File: src/rtl/uart_pkg.sv
// uart_pkg: shared definitions for the UART blocks.
//   - uart_state_e : receiver FSM state encoding
//   - OVERSAMPLE   : ticks per bit period
//   - SAMPLE_MID   : centre tick of a bit; majority vote uses SAMPLE_MID-1..SAMPLE_MID+1
//   - calc_divisor : clocks per oversample tick, rounded to nearest (shared with TX side)
package uart_pkg;

   localparam int unsigned OVERSAMPLE = 16;
   localparam int unsigned SAMPLE_MID = 8;

   typedef enum logic [2:0] {
      StIdle,
      StStart,
      StData,
      StParity,
      StStop,
      StBreak
   } uart_state_e;

   function automatic int unsigned calc_divisor(input int unsigned clk_freq,
                                                input int unsigned baud);
      return (clk_freq + (OVERSAMPLE / 2) * baud) / (OVERSAMPLE * baud);
   endfunction

endpackage

File: src/rtl/sync_fifo.sv
// sync_fifo: single-clock first-word-fall-through FIFO with registered occupancy count.
// Ports:
//   clk_i      clock, rising edge
//   rst_i      synchronous reset, active-high; empties the FIFO
//   wr_en_i    push wr_data_i (dropped when full unless a pop happens in the same clk)
//   wr_data_i  write data
//   rd_en_i    pop head entry; ignored when empty
//   rd_data_o  head entry, zero while empty
//   empty_o    no entries
//   full_o     DEPTH entries
//   count_o    current occupancy
// DEPTH must be a power of two, minimum 2.
module sync_fifo #(
   parameter int unsigned WIDTH = 8,
   parameter int unsigned DEPTH = 16
) (
   input  logic                     clk_i,
   input  logic                     rst_i,
   input  logic                     wr_en_i,
   input  logic [WIDTH-1:0]         wr_data_i,
   input  logic                     rd_en_i,
   output logic [WIDTH-1:0]         rd_data_o,
   output logic                     empty_o,
   output logic                     full_o,
   output logic [$clog2(DEPTH):0]   count_o
);

   localparam int unsigned AW = $clog2(DEPTH);
   localparam logic [AW:0] FullCount = (AW + 1)'(DEPTH);
   localparam logic [AW:0] CountOne = (AW + 1)'(1);
   localparam logic [AW-1:0] PtrOne = AW'(1);

   logic [WIDTH-1:0] mem_q [DEPTH];
   logic [AW-1:0]    wr_ptr_q;
   logic [AW-1:0]    rd_ptr_q;
   logic [AW:0]      count_q;
   logic             do_push;
   logic             do_pop;

   // A pop frees a slot in the same clk, so push-while-full succeeds when paired with a pop.
   always_comb begin
      do_pop  = rd_en_i && (count_q != '0);
      do_push = wr_en_i && ((count_q != FullCount) || do_pop);
   end

   always_ff @(posedge clk_i) begin
      if (rst_i) begin
         wr_ptr_q <= '0;
         rd_ptr_q <= '0;
         count_q  <= '0;
      end else begin
         if (do_push) wr_ptr_q <= wr_ptr_q + PtrOne;
         if (do_pop)  rd_ptr_q <= rd_ptr_q + PtrOne;
         if (do_push && !do_pop) begin
            count_q <= count_q + CountOne;
         end else if (do_pop && !do_push) begin
            count_q <= count_q - CountOne;
         end
      end
   end

   always_ff @(posedge clk_i) begin
      if (do_push) mem_q[wr_ptr_q] <= wr_data_i;
   end

   always_comb begin
      empty_o   = (count_q == '0);
      full_o    = (count_q == FullCount);
      count_o   = count_q;
      rd_data_o = empty_o ? '0 : mem_q[rd_ptr_q];
   end

endmodule

File: src/rtl/uart_rx_fifo.sv
// uart_rx_fifo: 8N1 UART receiver, 16x oversampling, FWFT receive FIFO.
// Optional feature: define UART_RX_PARITY_EN for 8E1 framing with a parity check.
// Ports:
//   clk         clock, rising edge
//   rst         synchronous reset, active-high; aborts any frame and empties the FIFO
//   rxd         asynchronous serial input, idle high
//   rd_en       pop head entry; ignored when rd_valid=0
//   rd_data     FIFO head byte
//   rd_valid    FIFO not empty
//   fifo_count  FIFO occupancy
//   overrun     sticky: byte dropped because the FIFO was full
//   frame_err   sticky: bad stop bit (or parity mismatch)
//   clr_err     clears overrun and frame_err; a same-clk error event wins
module uart_rx_fifo
   import uart_pkg::*;
#(
   parameter int unsigned CLK_FREQUENCY = 24000000,
   parameter int unsigned BAUD_RATE     = 115200,
   parameter int unsigned FIFO_DEPTH    = 16
) (
   input  logic                          clk,
   input  logic                          rst,
   input  logic                          rxd,
   input  logic                          rd_en,
   output logic [7:0]                    rd_data,
   output logic                          rd_valid,
   output logic [$clog2(FIFO_DEPTH):0]   fifo_count,
   output logic                          overrun,
   output logic                          frame_err,
   input  logic                          clr_err
);

   localparam int unsigned DIV = calc_divisor(CLK_FREQUENCY, BAUD_RATE);
   localparam int unsigned DW  = (DIV > 1) ? $clog2(DIV) : 1;
   localparam int unsigned TW  = $clog2(OVERSAMPLE);

   localparam logic [DW-1:0] DivLast   = DW'(DIV - 1);
   localparam logic [DW-1:0] DivOne    = DW'(1);
   localparam logic [TW-1:0] TickOne   = TW'(1);
   localparam logic [TW-1:0] TickEarly = TW'(SAMPLE_MID - 1);
   localparam logic [TW-1:0] TickMid   = TW'(SAMPLE_MID);
   localparam logic [TW-1:0] TickLate  = TW'(SAMPLE_MID + 1);
   localparam logic [TW-1:0] TickLast  = TW'(OVERSAMPLE - 1);

   logic [1:0]    sync_q;
   logic          rxd_s;
   uart_state_e   state_q;
   logic [DW-1:0] div_q;
   logic [TW-1:0] tick_idx_q;
   logic [2:0]    bit_idx_q;
   logic [7:0]    shift_q;
   logic [1:0]    samp_q;      // [1] = tick 7 sample, [0] = tick 8 sample
   logic          push_q;
   logic          frame_err_q;
   logic          overrun_q;
   logic          tick;
   logic          maj;
   logic          fifo_full;
   logic          fifo_empty;
`ifdef UART_RX_PARITY_EN
   logic          par_err_q;
`endif

   // Two-stage synchroniser; resets to the idle level so reset never looks like a start bit.
   always_ff @(posedge clk) begin
      if (rst) sync_q <= 2'b11;
      else     sync_q <= {sync_q[0], rxd};
   end

   always_comb begin
      rxd_s = sync_q[1];
      tick  = (state_q != StIdle) && (state_q != StBreak) && (div_q == DivLast);
      // Majority of ticks 7, 8 and the live sample at tick 9.
      maj   = (samp_q[1] & samp_q[0]) | ((samp_q[1] | samp_q[0]) & rxd_s);
   end

   always_ff @(posedge clk) begin
      if (rst) begin
         state_q     <= StIdle;
         div_q       <= '0;
         tick_idx_q  <= '0;
         bit_idx_q   <= '0;
         shift_q     <= '0;
         samp_q      <= 2'b11;
         push_q      <= 1'b0;
         frame_err_q <= 1'b0;
`ifdef UART_RX_PARITY_EN
         par_err_q   <= 1'b0;
`endif
      end else begin
         push_q <= 1'b0;
         if (clr_err) frame_err_q <= 1'b0;

         // Tick generator: parked at zero while idle, so each frame is timed from its edge.
         if (state_q == StIdle || state_q == StBreak) begin
            div_q      <= '0;
            tick_idx_q <= '0;
         end else if (tick) begin
            div_q      <= '0;
            tick_idx_q <= tick_idx_q + TickOne;
         end else begin
            div_q <= div_q + DivOne;
         end

         if (tick && tick_idx_q == TickEarly) samp_q[1] <= rxd_s;
         if (tick && tick_idx_q == TickMid)   samp_q[0] <= rxd_s;

         case (state_q)
            StIdle: begin
               if (!rxd_s) begin
                  state_q   <= StStart;
                  bit_idx_q <= '0;
`ifdef UART_RX_PARITY_EN
                  par_err_q <= 1'b0;
`endif
               end
            end
            StStart: begin
               if (tick) begin
                  if (tick_idx_q == TickLate && maj) begin
                     state_q <= StIdle;   // glitch, not a start bit
                  end else if (tick_idx_q == TickLast) begin
                     state_q <= StData;
                  end
               end
            end
            StData: begin
               if (tick) begin
                  if (tick_idx_q == TickLate) shift_q <= {maj, shift_q[7:1]};
                  if (tick_idx_q == TickLast) begin
                     bit_idx_q <= bit_idx_q + 3'd1;
                     if (bit_idx_q == 3'd7) begin
`ifdef UART_RX_PARITY_EN
                        state_q <= StParity;
`else
                        state_q <= StStop;
`endif
                     end
                  end
               end
            end
`ifdef UART_RX_PARITY_EN
            StParity: begin
               if (tick) begin
                  // Even parity: parity bit equals the XOR of the data bits.
                  if (tick_idx_q == TickLate && (maj != ^shift_q)) begin
                     par_err_q   <= 1'b1;
                     frame_err_q <= 1'b1;
                  end
                  if (tick_idx_q == TickLast) state_q <= StStop;
               end
            end
`endif
            StStop: begin
               // Leave at tick 9 so a back-to-back start edge is not missed.
               if (tick && tick_idx_q == TickLate) begin
                  if (maj) begin
`ifdef UART_RX_PARITY_EN
                     push_q <= !par_err_q;
`else
                     push_q <= 1'b1;
`endif
                     state_q <= StIdle;
                  end else begin
                     frame_err_q <= 1'b1;
                     state_q     <= StBreak;
                  end
               end
            end
            StBreak: begin
               // Hold off until the line returns high so a held-low line does not re-trigger.
               if (rxd_s) state_q <= StIdle;
            end
            default: state_q <= StIdle;
         endcase
      end
   end

   always_ff @(posedge clk) begin
      if (rst) begin
         overrun_q <= 1'b0;
      end else if (push_q && fifo_full && !rd_en) begin
         overrun_q <= 1'b1;
      end else if (clr_err) begin
         overrun_q <= 1'b0;
      end
   end

   sync_fifo #(
      .WIDTH (8),
      .DEPTH (FIFO_DEPTH)
   ) u_fifo (
      .clk_i     (clk),
      .rst_i     (rst),
      .wr_en_i   (push_q),
      .wr_data_i (shift_q),
      .rd_en_i   (rd_en),
      .rd_data_o (rd_data),
      .empty_o   (fifo_empty),
      .full_o    (fifo_full),
      .count_o   (fifo_count)
   );

   always_comb begin
      rd_valid  = !fifo_empty;
      overrun   = overrun_q;
      frame_err = frame_err_q;
   end

endmodule

File: config.mk
export PLATFORM = ihp-sg13g2
export DESIGN_NAME = uart_rx_fifo
export DESIGN_NICKNAME = d
export VERILOG_FILES = /design/src/rtl/uart_pkg.sv /design/src/rtl/sync_fifo.sv /design/src/rtl/uart_rx_fifo.sv
export SDC_FILE = /design/constraint.sdc
export NUM_CORES = 1
export LEC_CHECK = 0
export BUFFER_PORTS_ARGS = -buffer_cell sg13g2_buf_2
export CAP_MARGIN = 30
export CORE_MARGIN = 24
export CORE_UTILIZATION = 55
export DETAILED_ROUTE_END_ITERATION = 16
export PLACE_DENSITY = 0.75
export SYNTH_ARGS = -nofsm -noshare
export SYNTH_HDL_FRONTEND = slang
export SYNTH_SLANG_ARGS = --single-unit
File: constraint.sdc
create_clock -name clk -period 2.9 [get_ports clk]
set_clock_uncertainty 0.1 [all_clocks]
set_input_delay 0.29 -clock clk [delete_from_list [all_inputs] [get_ports clk]]
set_output_delay 0.29 -clock clk [all_outputs]
set_load 0.02 [all_outputs]
==> results of run 1 <==
[worst register-to-register path, stage delays in order (launching register included)]
cell      delay, ns
dfrbpq_1       0.22
buf_1          0.18
inv_1          0.13
nor4_2         0.24
nand3_1        0.60
mux2_1         0.26
[metrics by stage]
| step | hold WS (ns) | area [um^2] | setup slack (ns) | std cells |
|---|---|---|---|---|
| floorplan | 0.166 | 16500 | 1.40 | 801 |
| global placement | 0.174 | 16300 | 1.13 | 801 |
| detailed placement | 0.175 | 16300 | 1.05 | 801 |
| CTS | 0.0662 | 17900 | 0.787 | 866 |
| global route | 0.0802 | 17900 | 0.681 | 866 |
| finish | 0.0823 | 17900 | 0.811 | 866 |
[routing by layer]
metal	global-route usage, %	routed length [um]
Metal2	18.9	13700
Metal3	11.1	10300
Metal5	0	63
Metal4	0	356
[final cells by class]
cell class / instances / area (um^2) / share of cell area [%]
Tie cell: 174 / 1260 / 7.05
Multi-Input combinational cell: 380 / 5970 / 33.3
Sequential cell: 174 / 8520 / 47.6
Clock buffer: 49 / 1500 / 8.40
Timing Repair Buffer: 61 / 497 / 2.78
Inverter: 14 / 76.2 / 0.425
Clock inverter: 14 / 76.2 / 0.425
[layout by cell type (no fill, tap or decap), types with 2 or more instances in the layout]
cell	synthesis	routed
a22oi_1	5	5
nor4_1	3	3
nor2_1	27	27
nor2b_1	8	8
a221oi_1	3	3
nand2b_1	12	12
mux4_1	40	40
nor3_1	9	9
or2_1	9	9
xor2_1	10	10
buf_8	11	33
a21oi_1	14	14
buf_1	32	39
buf_2	11	20
mux2_1	134	134
or4_1	2	2
buf_16	0	16
dlygate4sd3_1	0	2
tiehi	1	174
nand2_1	38	38
dfrbpq_1	174	174
nand2_2	4	4
and2_1	15	15
nand4_1	5	5
nand3_1	14	14
nand3b_1	2	2
xnor2_1	8	8
inv_1	14	28
nor4_2	5	5
o21ai_1	7	7
[registers in the layout (all words and copies together), names as in the netlist, named ones only]
signal           flops
samp_q               2
u_fifo.mem_q       128
bit_idx_q            3
push_q               1
frame_err            1
shift_q              8
sync_q               2
u_fifo.rd_ptr_q      4
overrun              1
u_fifo.count_o       5
tick_idx_q           4
state_q              3
u_fifo.wr_ptr_q      4
div_q                4
[timing repair]
action	CTS	global route
resized for setup	0	0
hold buffers	2	0
endpoints found under the hold margin	3	0
[how the worst max path moves through the flow]
stage	slack (ns)	cells after the start	end	from
2_1_floorplan	1.40	6	rd_data[0]	register
3_3_place_gp	1.13	6	u_fifo.mem_q[13][5]	rd_en
3_5_place_dp	1.05	6	u_fifo.mem_q[13][0]	rd_en
4_1_cts	0.79	5	rd_data[3]	register
5_1_grt	0.68	5	rd_data[4]	u_fifo.count_o[0]
6_report	0.81	5	rd_data[6]	register
[cell families after synthesis]
| family | count (synthesis) | share of synthesized area (%) |
|---|---|---|
| other | 1 | 0.0476 |
| AO/OA/AOI/OAI | 31 | 2.07 |
| AND/OR/NAND/NOR | 156 | 9.31 |
| multiplexers | 175 | 26.1 |
| XOR/XNOR | 18 | 1.71 |
| flip-flops | 174 | 55.9 |
| buffers and inverters | 73 | 4.86 |
[power by group]
group	internal [mW]	total (mW)	switching (mW)
clock network	1.65	2.43	0.780
logic	0.162	0.340	0.179
registers	3.29	3.32	0.0324
total	5.10	6.10	0.991
==> flow_summary.yaml, run 1 <==
synth:
  syn_inst: 628
  yosys_warnings: 1
  synth_area_per_cell_um2: 24.3
  netlist_area_um2: 15200
  synth-seq-area-share_pct: 55.9
  ys_top_cells_by_area: "dfrbpq_1 (56%), mux2_1 (16%), mux4_1 (10%), nand2_1 (1.8%), buf_8 (1.7%)"
  ys.flop_type: "dfrbpq_1"
  yosys-top-cells-count: "dfrbpq_1 (174), mux2_1 (134), mux4_1 (40)"
  ys_seq_elements: 174
  yosys.area.top_type: "dfrbpq_1"
  synth_cell_type_count: 35
  yosysTopAreaCellShare_pct: 55.9
  synth.most_common_cell: "dfrbpq_1"
critical_path:
  r2r_cells: 5
  r2r_setup_slack_ns: 1.04
  cp-start-kind: "register"
  worstSetupPathType: "register to primary output"
  worstReg2RegStart: "push_q"
  worstPathBufferInverterCount: 2
  r2r-end: "u_fifo.mem_q[13][1]"
  critPathMaxStageDelay_ns: 0.37
  slowest_stage: "mux4_1"
  arrival_ns: 1.70
  critPathTopFamily: "multiplexers"
  path_common_cell: "mux4_1"
  cp_max_fo: 7
  crit_chain: "buf_1 -> mux4_1 -> mux4_1 -> and2_1 -> buf_2"
  crit_path_end_kind: "primary output"
  critPathRequiredTime_ns: 2.51
route:
  drc: 0
  avgViaCountPerCell: 5.91
  drt-initial-drc-count: 194
  antenna_left: 0
  wirelength_um: 24400
  via_count: 5116
  wl_per_cell_um: 28.2
  first_pass_iters: 4
power:
  powerDensity_nw_per_um2: 340
  leakagePower_nw: 686
  power.total_mw: 6.10
  peakVddDrop_uv: 5340
status:
  status: "finished with violations"
  violations: "fanout limit"
hold_path:
  hold_class: "primary input to register"
  hold-path-endpoint: "overrun"
  hold_depth: 4
  hold_path.startpoint: "clr_err"
timing:
  setup_tns_ns: 0
  worst_pin_slew_ns: 0.648
  maxSlewHeadroom_pct: 74.2
  final-hold-violation-count: 0
  min_period_ns: 2.09
  drv_fanout: 1
  rsz0062_at_grt: "no"
  slew_viol_final: 0
  finalSetupViolations: 0
  fmax_mhz: 479
  min_period_over_period_pct: 72.0
cts:
  cts_setup_buffers: 0
  cts.path.max_buffers: 3
  cts_buffers: 49
  cts.sinks: 174
  clk_pin_slew_ns: 0.03
  htree_num_levels: 5
  clkLatencyLatePin_ns: 0.37
  cts_tree: "built"
  root_buffer: "buf_8"
placement:
  port_buffers: 20
  dp_hpwl_um: 17600
  routabilityCongestion: 0.466
run:
  drv_cap: 0
floorplanning:
  n_tap_cell: 0
  num_io_pins: 21
  die_area_um2: 46000
  start_util_pct: 56.5
  rows: 43
  die_h_um: 214
  die_x_um: 214
  core_um2: 27000
final_layout:
  nets: 859
  syn_to_final_growth_pct: 17.5
  utilization_pct: 66.4
  fillCellCount: 1192
  drive_above_1_share_pct: 9.47
  diodes: 0
grt:
  grt_max_degree: 17
  grt-ovfl-total: 0
  grt_util_all_layers_pct: 7.27
  grt_pass1_wl_um: 38000
  grt_antenna_before_repair: 0
  grt_pass1_vias: 5456
(Power assumes the default switching activity.)
==> run 2, diff against run 1 <==
--- a/config.mk
+++ b/config.mk
@@ -10,7 +10,7 @@
 export CORE_MARGIN = 24
 export CORE_UTILIZATION = 55
 export DETAILED_ROUTE_END_ITERATION = 16
-export PLACE_DENSITY = 0.75
+export PLACE_DENSITY = 0.78
 export SYNTH_ARGS = -nofsm -noshare
 export SYNTH_HDL_FRONTEND = slang
 export SYNTH_SLANG_ARGS = --single-unit
==> constraint.sdc (replaced) <==
create_clock -name clk -period 1.9 [get_ports clk]
set_clock_uncertainty 0.1 [all_clocks]
set_input_delay 0.19 -clock clk [delete_from_list [all_inputs] [get_ports clk]]
set_output_delay 0.19 -clock clk [all_outputs]
set_load 0.02 [all_outputs]
==> flow_summary.yaml, run 2 (synthesis gave the netlist of run 1 again) <==
status:
  status: "finished with violations"
  violations: "fanout limit"
route:
  drc: 0
  via_count: 5281
  wirelength_um: 25300
  drt-initial-drc-count: 251
  antenna_left: 0
  avgViaCountPerCell: 6.01
  first_pass_iters: 4
  wl_per_cell_um: 28.8
timing:
  rsz0062_at_grt: "no"
  setup_tns_ns: 0
  min_period_ns: 1.78
  finalSetupViolations: 0
  maxSlewHeadroom_pct: 80.5
  min_period_over_period_pct: 93.6
  fmax_mhz: 562
  final-hold-violation-count: 0
  drv_fanout: 1
  slew_viol_final: 0
  worst_pin_slew_ns: 0.490
critical_path:
  arrival_ns: 1.49
  worstReg2RegStart: "u_fifo.count_o[3]"
  critPathTopFamily: "multiplexers"
  worstPathBufferInverterCount: 3
  crit_chain: "buf_8 -> buf_2 -> mux4_1 -> mux4_1 -> and2_1 -> buf_2"
  critPathMaxStageDelay_ns: 0.25
  critPathRequiredTime_ns: 1.61
  slowest_stage: "mux4_1"
  cp-start-kind: "register"
  r2r-end: "u_fifo.mem_q[12][3]"
  r2r_cells: 6
  crit_cells: 6
  worstSetupPathType: "register to primary output"
  r2r_setup_slack_ns: 0.18
  crit_path_end_kind: "primary output"
  cp_max_fo: 8
floorplanning:
  start_util_pct: 56.5
  rows: 43
  die_x_um: 214
  n_tap_cell: 0
  num_io_pins: 21
  die_h_um: 214
  die_area_um2: 46000
  core_um2: 27000
cts:
  clk_pin_slew_ns: 0.03
  root_buffer: "buf_8"
  htree_num_levels: 5
  cts_buffers: 49
  cts_tree: "built"
  cts.sinks: 174
  cts.path.max_buffers: 3
  clkLatencyLatePin_ns: 0.37
final_layout:
  diodes: 0
  nets: 872
  final_area_um2: 18100
  final_common_cell: "tiehi"
  fillCellCount: 1167
  drive_above_1_share_pct: 11.1
  largest_register_ffs: 128
  final_cell_mix: "tiehi (174), dfrbpq_1 (172), mux2_1 (134)"
  top_register: "u_fifo.mem_q"
  syn_to_final_growth_pct: 19.1
grt:
  grt_util_all_layers_pct: 7.58
  grt_antenna_before_repair: 0
  grt_pass1_vias: 5704
  grt_max_degree: 17
  grt-ovfl-total: 0
  grt_pass1_wl_um: 39800
hold_path:
  hold_class: "primary input to register"
  hold_depth: 5
  hold-path-endpoint: "u_fifo.count_o[1]"
  hold_path.startpoint: "rd_en"
placement:
  dp_hpwl_um: 18100
  port_buffers: 20
  routabilityCongestion: 0.470
  dpl-instance-area_um2: 16400
power:
  peakVddDrop_uv: 4210
  power.total_mw: 9.33
  powerDensity_nw_per_um2: 514
  leakagePower_nw: 680
run:
  drv_cap: 0
## run 2: cell count changes in the layout (fill, tap and decap cells not counted), sizes merged
cell         before  now
buf             108  119
dlygate4sd3       2    4
## run 2: layer usage
layer	GRT usage [%]	wire (um)
Metal5	0	0
Metal3	11.9	10900
Metal2	19.0	13600
Metal4	0.184	780
## run 2: worst min-delay path: cells and delay by family
kind / cells / cell delay [ns]
buffers and inverters: 1 / 0.08
and+or+nand+nor: 2 / 0.09
xor gates and xnor gates: 1 / 0.09
AOI/OAI and AO/OA: 1 / 0.10
## run 2: repair_timing
| action | in CTS | in global routing |
|---|---|---|
| gates resized for setup | 2 | 1 |
| hold buffers | 4 | 0 |
| endpoints found under the setup margin | 9 | 33 |
| endpoints found under the hold margin | 6 | 0 |
| setup buffers | 2 | 7 |
| gates cloned | 0 | 0 |
| pin swaps | 1 | 3 |
## run 2: where the power goes
group	switching, mW	total [mW]	internal (mW)
Clock	1.18	3.70	2.52
Sequential	0.0536	5.08	5.03
Combinational	0.278	0.546	0.268
## run 2: layout make-up
| class | instances | area (um^2) | share of cell area, % |
|---|---|---|---|
| clock buffers | 49 | 1500 | 8.29 |
| clock inverters | 14 | 76.2 | 0.420 |
| inverters | 14 | 76.2 | 0.420 |
| multi-input cells | 380 | 5970 | 32.9 |
| flip-flops and latches | 174 | 8530 | 47.0 |
| tie cells | 174 | 1260 | 6.96 |
| repair buffers | 74 | 728 | 4.01 |
## run 2: metrics by stage
stage	hold slack [ns]	instances	setup WS [ns]	util [%]
finish	0.111	879	0.122	67.2
global route	0.115	879	0.0407	67.2
CTS	0.0909	872	0.0176	66.9
detailed placement	0.181	803	0.104	60.8
global placement	0.176	803	0.190	60.8
floorplan	0.166	801	0.498	-
## run 2: worst max-delay path by stage
stage | start | end
final | register | rd_data[7]
after global routing | register | rd_data[0]
after CTS | register | rd_data[4]
after detailed placement | u_fifo.count_o[2] | u_fifo.mem_q[13][3]
after global placement | u_fifo.count_o[2] | u_fifo.mem_q[13][6]
after floorplan | register | rd_data[0]
==> run 3, diff against run 2 <==
--- a/config.mk
+++ b/config.mk
@@ -5,6 +5,7 @@
 export SDC_FILE = /design/constraint.sdc
 export NUM_CORES = 1
 export LEC_CHECK = 0
+export ABC_AREA = 1
 export BUFFER_PORTS_ARGS = -buffer_cell sg13g2_buf_2
 export CAP_MARGIN = 30
 export CORE_MARGIN = 24
@@ -13,4 +14,5 @@
 export PLACE_DENSITY = 0.78
 export SYNTH_ARGS = -nofsm -noshare
 export SYNTH_HDL_FRONTEND = slang
+export SYNTH_HIERARCHICAL = 1
 export SYNTH_SLANG_ARGS = --single-unit
==> flow_summary.yaml, run 3 <==
status:
  status: "finished with violations"
  violations: "fanout limit"
timing:
  worst_pin_slew_ns: 0.299
  setup_tns_ns: 0
  fmax_mhz: 557
  layout_setup_ws_ns: 0.104
  min_period_over_period_pct: 94.5
  finalSetupViolations: 0
  min_period_ns: 1.80
  drv_fanout: 1
  rsz0062_at_grt: "no"
  maxSlewHeadroom_pct: 88.1
  slew_viol_final: 0
  final-hold-violation-count: 0
  whs_ns: 0.0693
cts:
  cts.path.max_buffers: 3
  root_buffer: "buf_8"
  cts.sinks: 174
  cts_tree: "built"
  clk_pin_slew_ns: 0.03
  htree_num_levels: 5
  clkLatencyLatePin_ns: 0.37
  cts_buffers: 49
critical_path:
  arrival_ns: 1.51
  critPathRequiredTime_ns: 1.61
  worstSetupPathType: "register to primary output"
  cp-start-kind: "register"
  cp_max_fo: 8
  crit_path_end_kind: "primary output"
  r2r_cells: 11
run:
  drv_cap: 0
floorplanning:
  rows: 43
  die_x_um: 215
  num_io_pins: 21
  n_tap_cell: 0
  die_h_um: 215
  start_util_pct: 56.7
  core_um2: 27200
  die_area_um2: 46400
synth:
  netlist_area_um2: 15400
  yosys-top-cells-count: "o21ai_1 (211), nand2_1 (177), dfrbpq_1 (174)"
  ys.flop_type: "dfrbpq_1"
  synth_cell_type_count: 30
  ys_top_cells_by_area: "dfrbpq_1 (55%), o21ai_1 (12%), nand2_1 (8.3%), a21oi_1 (5.3%), inv_1 (3.6%)"
  synth.most_common_cell: "o21ai_1"
  yosys_warnings: 4
  synth-seq-area-share_pct: 55.3
  ys_seq_elements: 174
  syn_inst: 990
  yosysTopAreaCellShare_pct: 55.3
  yosys.area.top_type: "dfrbpq_1"
  synth_area_per_cell_um2: 15.6
grt:
  grt_pass1_vias: 7132
  grt-ovfl-total: 0
  grt_pass1_wl_um: 44700
  grt_util_all_layers_pct: 8.29
  grt_antenna_before_repair: 0
  grt_max_degree: 17
route:
  drt-initial-drc-count: 402
  avgViaCountPerCell: 5.68
  first_pass_iters: 4
  via_count: 7246
  antenna_left: 0
  wl_per_cell_um: 21.7
  drc: 0
  wirelength_um: 27700
hold_path:
  hold_class: "primary input to register"
  hold_depth: 5
final_layout:
  syn_to_final_growth_pct: 21.5
  nets: 1269
  utilization_pct: 68.9
  top_register: "u_fifo/mem_q"
  drive_above_1_share_pct: 11.1
  final_cell_mix: "o21ai_1 (211), nand2_1 (177), tiehi (174)"
  largest_register_ffs: 128
  diodes: 0
  final_common_cell: "o21ai_1"
placement:
  place_worst_setup_slack_ns: 0.292
  dp_hpwl_um: 20700
  port_buffers: 20
  routabilityCongestion: 0.465
power:
  leakagePower_nw: 638
  powerDensity_nw_per_um2: 548
  power.total_mw: 10.3
  peakVddDrop_uv: 12100
==> run 3: report_power, final <==
part | total (mW) | switching (mW) | internal, mW
registers | 5.17 | 0.0887 | 5.08
logic | 1.37 | 0.850 | 0.519
clock network | 3.72 | 1.20 | 2.52
==> run 3: what timing repair did <==
action                                  in CTS  in global routing
endpoints found under the setup margin       6                  8
resized for setup                            8                 24
hold endpoints to repair                     9                  0
setup buffers                                0                  0
pin swaps                                    0                  2
hold buffers                                 4                  0
==> run 3: final timing paths <==
kind                           from                  end  slack [ns]
hold / removal                rd_en   u_fifo/rd_ptr_q[0]        0.07
hold reg to reg           sync_q[0]            sync_q[1]        0.18
setup reg to reg  u_fifo/count_o[0]  u_fifo/mem_q[15][4]        0.30
setup / recovery           register           rd_data[2]        0.10
==> run 3: cell families (layout without fill, tap and decap cells) <==
kind of cell	count (synthesis)	count (layout)	synth area share, %
other	2	174	0.0942
DFF	174	174	55.3
and+or+nand+nor	319	319	17.1
xor gates and xnor gates	6	6	0.565
buffers and inverters	164	278	7.14
AOI/OAI and AO/OA	325	325	19.7
==> run 3: stage by stage <==
step                instance area (um^2)  std cells
floorplan                          16700       1162
global placement                   17000       1209
detailed placement                 17000       1209
CTS                                18600       1276
global route                       18700       1276
finish                             18700       1276
==> run 3: cell type report <==
cell class,count,area (um^2)
inverter,108,619
fill,1270,8430
clock inverter,14,76.2
tie,174,1260
multi-input combinational,650,5780
sequential,174,8530
timing repair buffer,107,954
clock buffer,49,1500
==> run 3: critical path, cell delays in order (launching register included) <==
cell	delay (ns)
dfrbpq_2	0.21
inv_2	0.06
buf_2	0.12
buf_2	0.13
a21oi_1	0.09
o21ai_1	0.17
nand3_1	0.14
a21oi_2	0.10
buf_2	0.12
==> run 3: routing by layer <==
metal	wire, um	part of all wire (%)	vias up	GRT usage [%]
Metal1	-	-	3800	-
Metal2	15100	54	3250	21.6
Metal3	11400	41	196	12.1
Metal4	1260	4.5	0	0.539
Metal5	0	0	-	0
